[config.mk]
export PLATFORM = asap7
export DESIGN_NAME = mod_updown_counter_flat
export DESIGN_NICKNAME = d
export VERILOG_FILES = /design/src/rtl/mod_updown_counter_pkg.sv /design/src/rtl/mod_updown_counter_if.sv /design/src/rtl/mod_updown_counter_cnt_next_state.sv /design/src/rtl/mod_updown_counter.sv /design/src/flat_wrapper.sv
export SDC_FILE = /design/constraint.sdc
export NUM_CORES = 1
export LEC_CHECK = 0
export ABC_CLOCK_PERIOD_IN_PS = 1430
export BUFFER_PORTS_ARGS = -buffer_cell BUFx2_ASAP7_75t_R
export CAP_MARGIN = 20
export CORE_MARGIN = 2
export CORE_UTILIZATION = 47
export CORNER = WC
export CTS_BUF_LIST = BUFx8_ASAP7_75t_R
export DETAILED_ROUTE_END_ITERATION = 16
export PLACE_DENSITY = 0.85
export SLEW_MARGIN = 20
export SYNTH_ARGS = -nofsm -noshare
export SYNTH_HDL_FRONTEND = slang
export SYNTH_SLANG_ARGS = --single-unit
[constraint.sdc]
# times in ps, capacitances in fF
create_clock -name clk -period 1430 [get_ports clk]
set_clock_uncertainty 5 [all_clocks]
set_input_delay 286 -clock clk [delete_from_list [all_inputs] [get_ports clk]]
set_output_delay 286 -clock clk [all_outputs]
set_load 0.5 [all_outputs]
[src/rtl/mod_updown_counter_pkg.sv]
// mod_updown_counter_pkg: mode encodings shared by the counter and its testbench
package mod_updown_counter_pkg;
  typedef enum logic [1:0] {
    CNT_UP     = 2'b00,
    CNT_DOWN   = 2'b01,
    CNT_BOUNCE = 2'b10,
    CNT_HOLD   = 2'b11
  } cnt_mode_e;
endpackage

[src/rtl/mod_updown_counter_if.sv]
// mod_updown_counter_if: control and status bundle of the modulo-N counter
interface mod_updown_counter_if
  import mod_updown_counter_pkg::*;
#(
  parameter int WIDTH = 4
);
  logic             clr;
  logic             en;
  logic             load;
  logic [WIDTH-1:0] load_val;
  cnt_mode_e        mode;
  logic [WIDTH-1:0] count;
  logic             dir;
  logic             tc;
  logic             ovf;
  modport master (output clr, en, load, load_val, mode, input count, dir, tc, ovf);
  modport slave  (input clr, en, load, load_val, mode, output count, dir, tc, ovf);
endinterface

[src/rtl/mod_updown_counter_cnt_next_state.sv]
// cnt_next_state: one-step successor of count/dir for the selected mode
module cnt_next_state
  import mod_updown_counter_pkg::*;
#(
  parameter int WIDTH   = 4,
  parameter int MODULUS = 16
) (
  input  logic [WIDTH-1:0] count,
  input  logic             dir,
  input  cnt_mode_e        mode,
  output logic [WIDTH-1:0] next_count,
  output logic             next_dir,
  output logic             wrap
);
  localparam logic [WIDTH-1:0] MAX = WIDTH'(MODULUS - 1);
  logic at_max, at_zero, going_up, turn;
  // A bounce turn flips dir and steps back, so the post-turn value falls out of the new direction
  always_comb begin
    at_max     = count == MAX;
    at_zero    = count == '0;
    going_up   = (mode == CNT_UP) || (mode == CNT_BOUNCE && dir);
    turn       = going_up ? at_max : at_zero;
    wrap       = (mode != CNT_HOLD) && turn;
    next_dir   = mode == CNT_UP ? 1'b1 : mode == CNT_DOWN ? 1'b0 : mode == CNT_BOUNCE ? dir ^ turn : dir;
    next_count = mode == CNT_HOLD ? count :
                 (mode == CNT_UP && at_max) ? '0 :
                 (mode == CNT_DOWN && at_zero) ? MAX :
                 next_dir ? count + 1'b1 : count - 1'b1;
  end
endmodule

[src/rtl/mod_updown_counter.sv]
// mod_updown_counter: modulo-N up/down/bounce counter with load, clear, TC pulse and sticky overflow
module mod_updown_counter
  import mod_updown_counter_pkg::*;
#(
  parameter int WIDTH   = 4,
  parameter int MODULUS = 16
) (
  input logic                  clk,
  input logic                  rst_n,
  mod_updown_counter_if.slave  bus
);
  if (WIDTH < 1 || MODULUS < 2 || MODULUS > (1 << WIDTH)) begin : g_bad_param
    $error("mod_updown_counter: MODULUS must lie in 2..2**WIDTH");
  end
  localparam logic [WIDTH-1:0] MAX = WIDTH'(MODULUS - 1);
  logic [WIDTH-1:0] count_q, count_d, nxt_count;
  logic             dir_q, dir_d, tc_q, tc_d, ovf_q, ovf_d, nxt_dir, wrap, step;
  cnt_next_state #(.WIDTH(WIDTH), .MODULUS(MODULUS)) u_next (
    .count      (count_q),
    .dir        (dir_q),
    .mode       (bus.mode),
    .next_count (nxt_count),
    .next_dir   (nxt_dir),
    .wrap       (wrap)
  );
  // Priority clear > load > step; up/down modes pin dir even on idle edges
  always_comb begin
    step    = bus.en && bus.mode != CNT_HOLD;
    count_d = bus.clr ? '0 : bus.load ? (bus.load_val > MAX ? MAX : bus.load_val) : step ? nxt_count : count_q;
    dir_d   = bus.clr ? 1'b1 : bus.load ? dir_q :
              (step || bus.mode == CNT_UP || bus.mode == CNT_DOWN) ? nxt_dir : dir_q;
    tc_d    = !bus.clr && !bus.load && step && wrap;
    ovf_d   = !bus.clr && (ovf_q || tc_d);
  end
  // State registers, cleared immediately by reset
  always_ff @(posedge clk or negedge rst_n) begin
    if (!rst_n) begin
      count_q <= '0;
      dir_q   <= 1'b1;
      tc_q    <= 1'b0;
      ovf_q   <= 1'b0;
    end else begin
      count_q <= count_d;
      dir_q   <= dir_d;
      tc_q    <= tc_d;
      ovf_q   <= ovf_d;
    end
  end
  assign bus.count = count_q;
  assign bus.dir   = dir_q;
  assign bus.tc    = tc_q;
  assign bus.ovf   = ovf_q;
endmodule

[src/flat_wrapper.sv]
// flat-port wrapper written by rule: the top's interface ports become plain ports
module mod_updown_counter_flat import mod_updown_counter_pkg::*;
#(
  parameter int WIDTH   = 4,
  parameter int MODULUS = 16
)
  (clk, rst_n, bus_clr, bus_en, bus_load, bus_load_val, bus_mode, bus_count, bus_dir, bus_tc, bus_ovf);
  mod_updown_counter_if #(.WIDTH(WIDTH)) bus_i ();
  input logic clk;
  input logic rst_n;
  input wire logic [$bits(bus_i.clr)-1:0] bus_clr;
  input wire logic [$bits(bus_i.en)-1:0] bus_en;
  input wire logic [$bits(bus_i.load)-1:0] bus_load;
  input wire logic [$bits(bus_i.load_val)-1:0] bus_load_val;
  input wire logic [$bits(bus_i.mode)-1:0] bus_mode;
  output wire logic [$bits(bus_i.count)-1:0] bus_count;
  output wire logic [$bits(bus_i.dir)-1:0] bus_dir;
  output wire logic [$bits(bus_i.tc)-1:0] bus_tc;
  output wire logic [$bits(bus_i.ovf)-1:0] bus_ovf;
  assign bus_i.clr = bus_clr;
  assign bus_i.en = bus_en;
  assign bus_i.load = bus_load;
  assign bus_i.load_val = bus_load_val;
  assign bus_i.mode = bus_mode;
  assign bus_count = bus_i.count;
  assign bus_dir = bus_i.dir;
  assign bus_tc = bus_i.tc;
  assign bus_ovf = bus_i.ovf;
  mod_updown_counter #(.WIDTH(WIDTH), .MODULUS(MODULUS)) u_core (.clk(clk), .rst_n(rst_n), .bus(bus_i));
endmodule
-- Word-level counts from Yosys, hierarchy flattened
Cells that the tools add are included.
- latch bits: 0
- memories kept: 0
- memory bits (read-only): 0
- bits in writable memories: 0
- word-level logic and storage cells: 49
- flip-flop bits (word level): 7
- equal/unequal tests: 7
- $add $sub $neg: 2
- muxes and demuxes: 14
- $lt $le $gt $ge: 0
- multipliers: 0
- div/mod/pow operators: 0
- reduce and logical (&&, ||, !) cells: 21
- bitwise operators: 1
- shift operators: 0
- operators with widths (cell ; count):
    $mux W4 ; 7
    $logic_and A1 B1 Y1 ; 9
    $mux W1 ; 7
    $add A4 B1 Y4 const B ; 1
    $eq A2 B2 Y1 const B ; 2
    $eq A4 B4 Y1 const B ; 1
    $logic_not A4 Y1 ; 1
    $logic_or A1 B1 Y1 ; 4
    $ne A2 B2 Y1 const B ; 2
    $reduce_and A2 Y1 ; 2
    $sub A4 B1 Y4 const B ; 1
    $ne A3 B3 Y1 const B ; 1
    $reduce_bool A3 Y1 ; 1
    $eq A2 B1 Y1 const B ; 1
    $logic_not A1 Y1 ; 2
    $logic_not A2 Y1 ; 1
    $reduce_bool A2 Y1 ; 1
    $xor A1 B1 Y1 ; 1

-- Longest topological paths before layout
Gate-level depths: netlist of run 1.
- depth after elaboration: 15
- gate-level depth with buffers: 8
- depth with buffers taken out: 8

-- By module
From an unflattened synthesis of run 1, not the netlist that was laid out.
- cells, all modules: 81
- area total of the unflattened synthesis: 9.958 sq um
- modules (own cells, without submodules) (module ; times used ; seq. area each (sq um) ; area an instance (sq um) ; cells an instance):
    mod_updown_counter ; 1 ; 2.654 ; 6.444 ; 49
    cnt_next_state ; 1 ; 0.000 ; 3.514 ; 32

-- Worst setup path before layout of run 1
Ideal clock, no wire load.
- path type: input to register
- from: in bus_mode[1]
- to: reg u_core.count_q[1], in the netlist u_core.bus.count[1]
- buffers on the path: 0
- setup time: 34.0 ps
- path slack: 821.9 ps
- stages on the path: 8
- required time: 1391.0 ps
- data arrival time: 569.1 ps
- cells stage by stage: INVx1 OR4x1 AND3x2 INVx5 FAx1 NAND2x1 OA211x2 OA21x2
- longest elaborated chain between the ends: 15
- elaborated cells between the ends (all ways): 25
- ends and longest elaborated chain (what ; line ; text):
    from (decl) ; flat_wrapper.sv:15 ; input wire logic [$bits(bus_i.mode)-1:0] bus_mode;
    $eq A2 B2 Y1 ; mod_updown_counter_cnt_next_state.sv:21, mod_updown_counter_cnt_next_state.sv:24 ;
    $logic_and A1 B1 Y1 ; mod_updown_counter_cnt_next_state.sv:21 ; going_up = (mode == CNT_UP) || (mode == CNT_BOUNCE && dir);
    $logic_or A1 B1 Y1 ; mod_updown_counter_cnt_next_state.sv:21 ;
    $mux W1 ; mod_updown_counter_cnt_next_state.sv:22 ; turn = going_up ? at_max : at_zero;
    $xor A1 B1 Y1 ; mod_updown_counter_cnt_next_state.sv:24 ; next_dir = mode == CNT_UP ? 1'b1 : mode == CNT_DOWN ? 1'b0 : mode == CNT_BOUNCE ? dir ^ turn : dir;
    $mux W1 (3 in a row) ; mod_updown_counter_cnt_next_state.sv:24 ;
    $mux W4 ; mod_updown_counter_cnt_next_state.sv:28 ; next_dir ? count + 1'b1 : count - 1'b1;
    $mux W4 ; mod_updown_counter_cnt_next_state.sv:27 ; (mode == CNT_DOWN && at_zero) ? MAX :
    $mux W4 ; mod_updown_counter_cnt_next_state.sv:26 ; (mode == CNT_UP && at_max) ? '0 :
    $mux W4 ; mod_updown_counter_cnt_next_state.sv:25 ; next_count = mode == CNT_HOLD ? count :
    $mux W4 (3 in a row) ; mod_updown_counter.sv:29 ; count_d = bus.clr ? '0 : bus.load ? (bus.load_val > MAX ? MAX : bus.load_val) : step ? nxt_count : count_q;
    to (signal assigned) ; mod_updown_counter.sv:43 ; count_q <= count_d;
    to (decl) ; mod_updown_counter.sv:16 ; logic [WIDTH-1:0] count_q, count_d, nxt_count;
Parallel ways exist; a longest one is shown, timed or not. The select of a mux whose other input is x is not followed.
A chain may end at the register's enable or synchronous reset.

-- Worst setup path after layout of run 1
Same ends and word-level chain as after synthesis.

==> results of run 1 <==
[state kept, by name (all words and copies together) (netlist names)]
signal	count
u_core.bus.dir	1
u_core.bus.tc	1
u_core.bus.count	4
u_core.bus.ovf	1
[cell usage after synthesis (all sizes together)]
cell | number | share of area, %
BUF | 1 | 0.90
AOI21 | 1 | 1.4
OR3 | 1 | 1.1
FA | 1 | 2.5
INV | 13 | 7.7
AO32 | 2 | 2.9
OR2 | 1 | 1.1
NOR2 | 3 | 3.2
DFFASRHQN | 7 | 33
AND3 | 5 | 5.6
TIEHI | 1 | 0.54
OR4 | 2 | 2.5
AND4 | 2 | 2.9
AO21 | 8 | 8.8
OA21 | 3 | 3.8
OA211 | 1 | 1.4
AND2 | 2 | 2.2
NAND2 | 7 | 7.6
AOI211 | 1 | 2.2
AO211 | 1 | 2.9
XNOR2 | 3 | 6.1
[area by class of cell]
cell class              instances  area [µm²]
well taps                      28      0.8165
clock buffers                   3      0.5249
multi-input cells              44       4.709
repair buffers                 17       1.239
inverters                      13      0.6269
flip-flops and latches          7       2.654
tie cells                       7      0.3062
clock inverters                 1     0.04374
fillers                        90       4.389
[cells in the final DEF (no fill, tap or decap), types with 3 or more instances in the layout]
cell type,instances
BUFx2,17
BUFx8,3
NAND2x1,7
AND3x1,4
DFFASRHQNx1,7
OA21x2,3
INVx1,13
NOR2x1,3
AO21x1,7
TIEHIx1,7
[how the worst min path moves through the flow]
stage                   start  cells past startpoint  slack, ps        endpoint
6_report       u_core.bus.ovf                      2         96  u_core.bus.ovf
5_1_grt        u_core.bus.ovf                      2        100  u_core.bus.ovf
4_1_cts        u_core.bus.ovf                      2         97  u_core.bus.ovf
3_5_place_dp   u_core.bus.ovf                      2         96  u_core.bus.ovf
3_3_place_gp   u_core.bus.ovf                      2         96  u_core.bus.ovf
2_1_floorplan  u_core.bus.ovf                      2         94  u_core.bus.ovf
[kinds of logic after synthesis]
group / synth area share (%)
adders and majority gates: 2.518
DFF: 32.73
AOI/OAI and AO/OA: 23.38
xor gates and xnor gates: 6.115
and+or+nand+nor: 26.08
buffers and inverters: 8.633
other: 0.5396
[worst reg2reg max path, delay by kind of cell, from the launching register on]
kind / cells / stage delay (ps)
AO/OA/AOI/OAI: 2 / 72
AND/OR/NAND/NOR: 4 / 213
buffers and inverters: 1 / 17
flip-flops: 1 / 114
adder cells (fa/ha/maj): 1 / 69
[per-layer routing]
metal  share of wire (%)  wire [µm]  track usage, %
M4                   9.4         16           1.280
M3                    46         78           5.947
M2                    36         61           6.277
M7                     0          0               0
M5                   8.8         15           2.591
M6                     0          0               0
[power breakdown]
part / internal [mW] / total (mW) / switching (mW)
clock network: 0.00564 / 0.00742 / 0.00177
registers: 0.00349 / 0.00388 / 0.000376
logic: 0.00214 / 0.00423 / 0.00201
==> impl_metrics.ini, run 1 <==
[setup_path]
reg2reg_from = u_core.bus.count[2]
cp_num_buf_inv = 3
crit_end = u_core.bus.count[1]
crit_chain = BUFx2 -> INVx1 -> OR4x1 -> AND3x2 -> INVx5 -> FAx1 -> NAND2x1 -> OA211x2 -> OA21x2
worstReg2RegEnd = u_core.bus.count[1]
worst-path-stages = 9
r2r_slack_ps = 910
crit_arrival_ps = 633
path_max_fanout = 6
r2r_cells = 8
cpPeakStageDelay_ps = 69
crit_slowest_cell = FAx1
critPathCaptureType = flip-flop
crit_start = bus_mode[1]
critPathLaunchType = input port
cp.required_ps = 1453
path_class = in2reg
path_delay_family = simple AND/OR/NAND/NOR gates

[placed_design]
place_inst = 116
gp_congestion = 0.5312
hpwl_um = 150.2
dpl_cell_area_um2 = 10.35
pre_cts_ws_ps = 759.1
port_buffers = 17

[clock_tree]
clock_latency_ps = 58
clk_pin_slew_ps = 15
hold_buffers = 0
cts_setup_buffers = 0
root_buffer = BUFx8
cts_sinks = 7
cts_resized = 0
clockBufferDepth = 2
htreeDepth = 1
numCtsBuffers = 3
cts_tree = built

[global_route]
grt_use_total_pct = 3.261
grt_max_degree = 10
grt_overflow = 0
grt_pass1_vias = 666
grt_first_pass_wirelength_um = 280

[drt]
drt_iter0_drc = 14
via_per_inst = 5.425
drcViolationCount = 0
ant_nets = 0
wl_per_cell_um = 1.425
wl_um = 171
vias = 651
drt-pass1-iter-count = 3

[timing]
maxSlewViolCount = 0
period_needed_ps = 609.9
period_share_pct = 42.65
setup_ws_ps = 820.1
worstMarginPinSlew_ps = 97.80
whs_ps = 95.59
fmax_ghz = 1.640
slew_headroom_pct = 69.44
setup-violations-final = 0
hold_violations = 0
rsz0062_at_grt = no
tns_ps = 0

[finish]
flow.area_growth_from_synthesis_pct = 34.72
final_util_pct = 71.33
layout-drive-gt1-share_pct = 38.04
stdcell_area_um2 = 10.92
final_net_count = 105
insertedDiodeCount = 0
stdcell_count = 120

[floorplan]
rows = 14
initial_core_util_pct = 52.95
dieArea_um2 = 66.47
core_area_um2 = 15.31
dieWidth_um = 8.153
die_h_um = 8.153
io_pins = 18

[power_and_ir_drop]
peakVddDrop_v = 0.0005638
p_leak_nw = 109.9
power_mw = 0.01553
p_per_area_mw_per_mm2 = 1422

[synthesis]
syn_area_per_cell_um2 = 0.1228
syn_area_um2 = 8.106
yosys.cell_types.count = 25
yosys_register_bits = 7
syn_inst = 66
synth-seq-area-share_pct = 32.73
ys.warnings.count = 1

[job]
cap_viol_max_count = 0

[status]
status = finished, final reports clean

[worst_hold_path]
worst_hold_path_type = reg2reg
Note: power is estimated with default switching activity, not from simulation.
==> run 2: changes to the inputs <==
--- a/config.mk
+++ b/config.mk
@@ -5,7 +5,7 @@
 export SDC_FILE = /design/constraint.sdc
 export NUM_CORES = 1
 export LEC_CHECK = 0
-export ABC_CLOCK_PERIOD_IN_PS = 1430
+export ABC_CLOCK_PERIOD_IN_PS = 640
 export BUFFER_PORTS_ARGS = -buffer_cell BUFx2_ASAP7_75t_R
 export CAP_MARGIN = 20
 export CORE_MARGIN = 2
==> constraint.sdc (replaced) <==
# times in ps, capacitances in fF
create_clock -name clk -period 640 [get_ports clk]
set_clock_uncertainty 5 [all_clocks]
set_input_delay 128 -clock clk [delete_from_list [all_inputs] [get_ports clk]]
set_output_delay 128 -clock clk [all_outputs]
set_load 0.5 [all_outputs]
==> run 2 against run 1 <==
  * Register-to-register slack lost 780 ps
  * Critical endpoint unchanged
  * Wire length grew 7.6%
  * Die area is the same
  * Via count grew 0.77%
  * First-iteration DRC count shrank 14%
  * Critical path depth shrank 1
==> impl_metrics.ini, run 2 (synthesis gave the netlist of run 1 again) <==
[clock_tree]
root_buffer = BUFx8
cts_setup_buffers = 0
htreeDepth = 1
cts_resized = 0
clk_pin_slew_ps = 15
clock_latency_ps = 58
cts_sinks = 7
clockBufferDepth = 2
hold_buffers = 0
cts_tree = built
numCtsBuffers = 3

[placed_design]
port_buffers = 17
hpwl_um = 159.4
gp_congestion = 0.5208

[setup_path]
r2r_cells = 8
path_class = reg2reg
path_max_fanout = 5
critPathCaptureType = flip-flop
r2r_slack_ps = 128
reg2reg_from = u_core.bus.count[3]
worstReg2RegEnd = u_core.bus.count[1]
cp.required_ps = 664
crit_arrival_ps = 535
critPathLaunchType = flip-flop

[timing]
fmax_ghz = 1.954
rsz0062_at_grt = no
tns_ps = 0
worstMarginPinSlew_ps = 98.64
maxSlewViolCount = 0
hold_violations = 0
period_share_pct = 79.98
slew_headroom_pct = 69.18
setup-violations-final = 0
period_needed_ps = 511.9

[floorplan]
io_pins = 18
rows = 14
dieArea_um2 = 66.47
core_area_um2 = 15.31
dieWidth_um = 8.153
initial_core_util_pct = 52.95
die_h_um = 8.153

[finish]
flow.area_growth_from_synthesis_pct = 34.72
largest_register_ffs = 4
final_util_pct = 71.33
final_net_count = 105
fill_cells = 94
final_cell_mix = 17 x BUFx2, 13 x INVx1
insertedDiodeCount = 0
layout-drive-gt1-share_pct = 38.04
final_common_cell = BUFx2

[job]
cap_viol_max_count = 0

[global_route]
grt_use_total_pct = 3.461
grt_first_pass_wirelength_um = 292
grt_max_degree = 10
grt_overflow = 0
grt_pass1_vias = 640

[drt]
ant_nets = 0
via_per_inst = 5.467
vias = 656
wl_per_cell_um = 1.533
drt_iter0_drc = 12
drt-pass1-iter-count = 2
drcViolationCount = 0
wl_um = 184

[worst_hold_path]
worst_hold_path_type = in2async

[power_and_ir_drop]
p_per_area_mw_per_mm2 = 3167
p_leak_nw = 109.9
p_int_mw = 0.02517
switchingPower_mw = 0.009302
peakVddDrop_v = 0.001393
seqPwrFrac_pct = 25.0
swShare_pct = 26.90
combPwrFrac_pct = 27.1
clock_power_share_pct = 48.0

[status]
status = finished, final reports clean
-- run 2: cell counts in the layout (fill, tap and decap cells not counted) --
No cell type changed its count.
-- run 2: worst max-delay path by stage --
stage / from / to / slack [ps] / cells past startpoint
after detailed placement: bus_mode[1] / u_core.bus.count[1] / 129 / 9
after CTS: u_core.bus.count[2] / u_core.bus.count[1] / 130 / 8
after global placement: bus_mode[1] / u_core.bus.count[1] / 137 / 9
after floorplan: u_core.bus.count[2] / u_core.bus.count[1] / 147 / 8
final: u_core.bus.count[3] / u_core.bus.count[1] / 128 / 8
after global routing: u_core.bus.count[2] / u_core.bus.count[1] / 113 / 8
-- run 2: through the flow --
stage | cells | power (mW) | setup slack, ps | hold slack [ps] | area [µm²]
finish | 120 | 0.03459 | 128.1 | 63.30 | 10.92
global route | 120 | 0.03598 | 113.4 | 63.90 | 10.92
CTS | 120 | 0.03482 | 129.5 | 63.49 | 10.92
detailed placement | 116 | 0.01814 | 129.1 | 100.3 | 10.35
global placement | 116 | 0.01800 | 137.0 | 95.46 | 10.35
floorplan | 72 | 0.01547 | 147.3 | 80.16 | 8.369
-- run 2: routing by layer --
layer	global-route usage (%)	wire length [µm]	share of wire [%]	vias to the layer above
M4	1.402	17	9.2	12
M2	6.323	66	36	345
M6	0	0	0	0
M5	2.838	16	8.7	0
M7	0	0	0	-
M1	-	-	-	262
M3	6.501	83	45	37
-- run 2: layout make-up --
type                            instances  area, µm²  share of cell area (%)
Inverter                               13     0.6269                   5.741
Clock inverter                          1    0.04374                  0.4005
Tap cell                               28     0.8165                   7.477
Clock buffer                            3     0.5249                   4.806
Tie cell                                7     0.3062                   2.804
Sequential cell                         7      2.654                   24.30
Multi-Input combinational cell         44      4.709                   43.12
Timing Repair Buffer                   17      1.239                   11.35
-- run 2: worst max-delay path, cell delays in order, from the launching register on --
cell and delay [ps]:
DFFASRHQNx1 112, OR4x1 74, OR4x1 66, AND3x2 40, INVx5 17, FAx1 69
NAND2x1 28, OA211x2 41, OA21x2 30
-- run 2: power groups by stage --
| stage | logic, mW | registers, mW | clock network, mW |
|---|---|---|---|
| after floorplan | 0.00689 | 0.00858 | 0 |
| after global placement | 0.00928 | 0.00871 | 0 |
| after detailed placement | 0.00936 | 0.00877 | 0 |
| after CTS | 0.00941 | 0.00865 | 0.0168 |
| after global routing | 0.00986 | 0.00870 | 0.0174 |
| final | 0.00936 | 0.00864 | 0.0166 |
==> run 3: changes to the inputs <==
--- a/config.mk
+++ b/config.mk
@@ -5,7 +5,7 @@
 export SDC_FILE = /design/constraint.sdc
 export NUM_CORES = 1
 export LEC_CHECK = 0
-export ABC_CLOCK_PERIOD_IN_PS = 640
+export ABC_CLOCK_PERIOD_IN_PS = 456
 export BUFFER_PORTS_ARGS = -buffer_cell BUFx2_ASAP7_75t_R
 export CAP_MARGIN = 20
 export CORE_MARGIN = 2
@@ -13,7 +13,7 @@
 export CORNER = WC
 export CTS_BUF_LIST = BUFx8_ASAP7_75t_R
 export DETAILED_ROUTE_END_ITERATION = 16
-export PLACE_DENSITY = 0.85
+export PLACE_DENSITY = 0.88
 export SLEW_MARGIN = 20
 export SYNTH_ARGS = -nofsm -noshare
 export SYNTH_HDL_FRONTEND = slang
==> constraint.sdc (replaced) <==
# times in ps, capacitances in fF
create_clock -name clk -period 456 [get_ports clk]
set_clock_uncertainty 5 [all_clocks]
set_input_delay 91.2 -clock clk [delete_from_list [all_inputs] [get_ports clk]]
set_output_delay 91.2 -clock clk [all_outputs]
set_load 0.5 [all_outputs]
==> run 3 against run 2 <==
  * The run now ends with setup timing unresolved
  * Largest power group unchanged
  * Utilization up 5.3 points
  * Global-route usage is 0.14 points higher
  * Highest routed layer unchanged
  * Critical path depth did not move
  * Register-to-register slack got worse by 150 ps
  * Sequential power increased by 33%
  * First-iteration DRC count increased by 75%
  * Flip-flop and latch count did not move
  * Hold slack worse by 37 ps
  * Non-clock buffer count rose by 11
  * Final area is 7.5% higher
  * Die area unchanged
==> impl_metrics.ini, run 3 (synthesis gave the netlist of run 1 again) <==
[timing]
setup-violations-final = 2
period_needed_ps = 480.4
fmax_ghz = 2.081
period_share_pct = 105.4
hold_violations = 0
worstMarginPinSlew_ps = 86.15
tns_ps = -34.72
slew_headroom_pct = 73.08
maxSlewViolCount = 0
setup_ws_ps = -24.43
rsz0062_at_grt = yes

[setup_path]
critPathCaptureType = flip-flop
crit_arrival_ps = 504
critPathMostFrequentCell = OR4x1
crit_start = u_core.bus.count[2]
cpPeakStageDelay_ps = 91
cp.required_ps = 480
crit_chain = OR4x1 -> OR4x1 -> AND3x2 -> INVx5 -> FAx1 -> NAND2x1 -> OA211x2 -> OA21x2
crit_slowest_cell = DFFASRHQNx1
reg2reg_from = u_core.bus.count[2]
path_max_fanout = 2
path_class = reg2reg
critPathLaunchType = flip-flop

[status]
violations = setup timing
status = finished with violations

[clock_tree]
root_buffer = BUFx8
cts_sinks = 7
clk_pin_slew_ps = 15
clockBufferDepth = 2
cts_tree = built
clock_latency_ps = 58
hold_buffers = 0
htreeDepth = 1
numCtsBuffers = 3

[power_and_ir_drop]
swShare_pct = 26.58
peakVddDrop_v = 0.001802
p_leak_nw = 123.6
seqPwrFrac_pct = 23.0
combPwrFrac_pct = 31.0
switchingPower_mw = 0.01330
clock_power_share_pct = 46.0
p_per_area_mw_per_mm2 = 4262
p_int_mw = 0.03660

[finish]
multi_input_area_um2 = 4.709
fill_cells = 88
final_common_cell = BUFx2
seq_area_um2 = 2.654
stdcell_count = 131
layout-drive-gt1-share_pct = 44.66
flow.area_growth_from_synthesis_pct = 44.79
final_net_count = 116
insertedDiodeCount = 0
largest_register_ffs = 4
final_cell_mix = 27 x BUFx2, 13 x INVx1

[global_route]
grt_pass1_vias = 719
grt_use_total_pct = 3.598
grt_overflow = 0
grt_max_degree = 10
grt_first_pass_wirelength_um = 306

[floorplan]
dieWidth_um = 8.153
rows = 14
dieArea_um2 = 66.47
die_h_um = 8.153
io_pins = 18
core_area_um2 = 15.31
initial_core_util_pct = 52.95

[drt]
wl_per_cell_um = 1.397
vias = 712
wl_um = 183
ant_nets = 0
drcViolationCount = 0
drt_iter0_drc = 21
via_per_inst = 5.435
drt-pass1-iter-count = 2

[placed_design]
port_buffers = 17
gp_congestion = 0.4983
hpwl_um = 157.2
place_inst = 126

[worst_hold_path]
worst_hold_path_type = in2async

[job]
cap_viol_max_count = 0
[run 3: cell types whose count changed in the layout (fill, tap and decap cells not counted), sizes merged]
cell | before | now
BUF | 20 | 31
[run 3: path summary, 6_finish.rpt]
| path | slack (ps) | depth (start not counted) | to |
|---|---|---|---|
| max | -24 | 8 | u_core.bus.count[1] |
| min | 26 | 1 | u_core.bus.count[1] |
| max reg2reg | -24 | 8 | u_core.bus.count[1] |
| min reg2reg | 98 | 2 | u_core.bus.ovf |
| max in group asynchronous | 386 | 1 | u_core.bus.dir |
| min in group clk | 55 | 2 | u_core.bus.count[0] |
[run 3: critical path: cells and delay by family, from the launching register on]
family,cells,cell delay (ps)
AO/OA/AOI/OAI,2,72
adder cells (fa/ha/maj),1,70
AND/OR/NAND/NOR,4,200
buffers and inverters,1,13
flip-flops,1,91
[run 3: repair_timing]
action / CTS / global route
pin swaps: 1 / 2
hold endpoints to repair: 0 / 0
resized for setup: 0 / 1
setup buffers: 0 / 1
endpoints found under the setup margin: 2 / 2
[run 3: layout make-up]
type / count / area share (%)
clock buffer: 3 / 4.472
clock inverter: 1 / 0.3727
sequential: 7 / 22.61
tap: 28 / 6.957
inverter: 13 / 5.342
tie: 7 / 2.609
timing repair buffer: 28 / 17.52
multi-input combinational: 44 / 40.12
[run 3: metal layers]
layer	wire [µm]	share of wire (%)	global-route usage (%)	vias up
M5	14	7.7	2.159	0
M2	62	34	6.546	370
M4	20	11	2.072	15
M6	0	0	0	0
M7	0	0	0	-
M3	85	46	6.916	44
M1	-	-	-	283
[run 3: metrics by stage]
| step | util, % | cell area (µm²) | total power, mW | setup slack (ps) | hold WS (ps) |
|---|---|---|---|---|---|
| finish | 76.67 | 11.74 | 0.05002 | -24.43 | 26.05 |
| global route | 76.67 | 11.74 | 0.05212 | -36.69 | 26.05 |
| CTS | 76.10 | 11.65 | 0.05023 | -28.51 | 26.30 |
| detailed placement | 72.38 | 11.08 | 0.02703 | -28.29 | 86.98 |
| global placement | 72.38 | 11.08 | 0.02684 | -22.25 | 87.38 |
| floorplan | - | 8.369 | 0.02168 | -33.63 | 43.36 |
[run 3: power by group through the flow]
stage	sequential, mW	clock (mW)	combinational [mW]
2_1_floorplan	0.0120	0	0.00964
3_3_place_gp	0.0117	0	0.0152
3_5_place_dp	0.0117	0	0.0154
4_1_cts	0.0115	0.0233	0.0154
5_1_grt	0.0116	0.0243	0.0163
6_report	0.0115	0.0230	0.0155
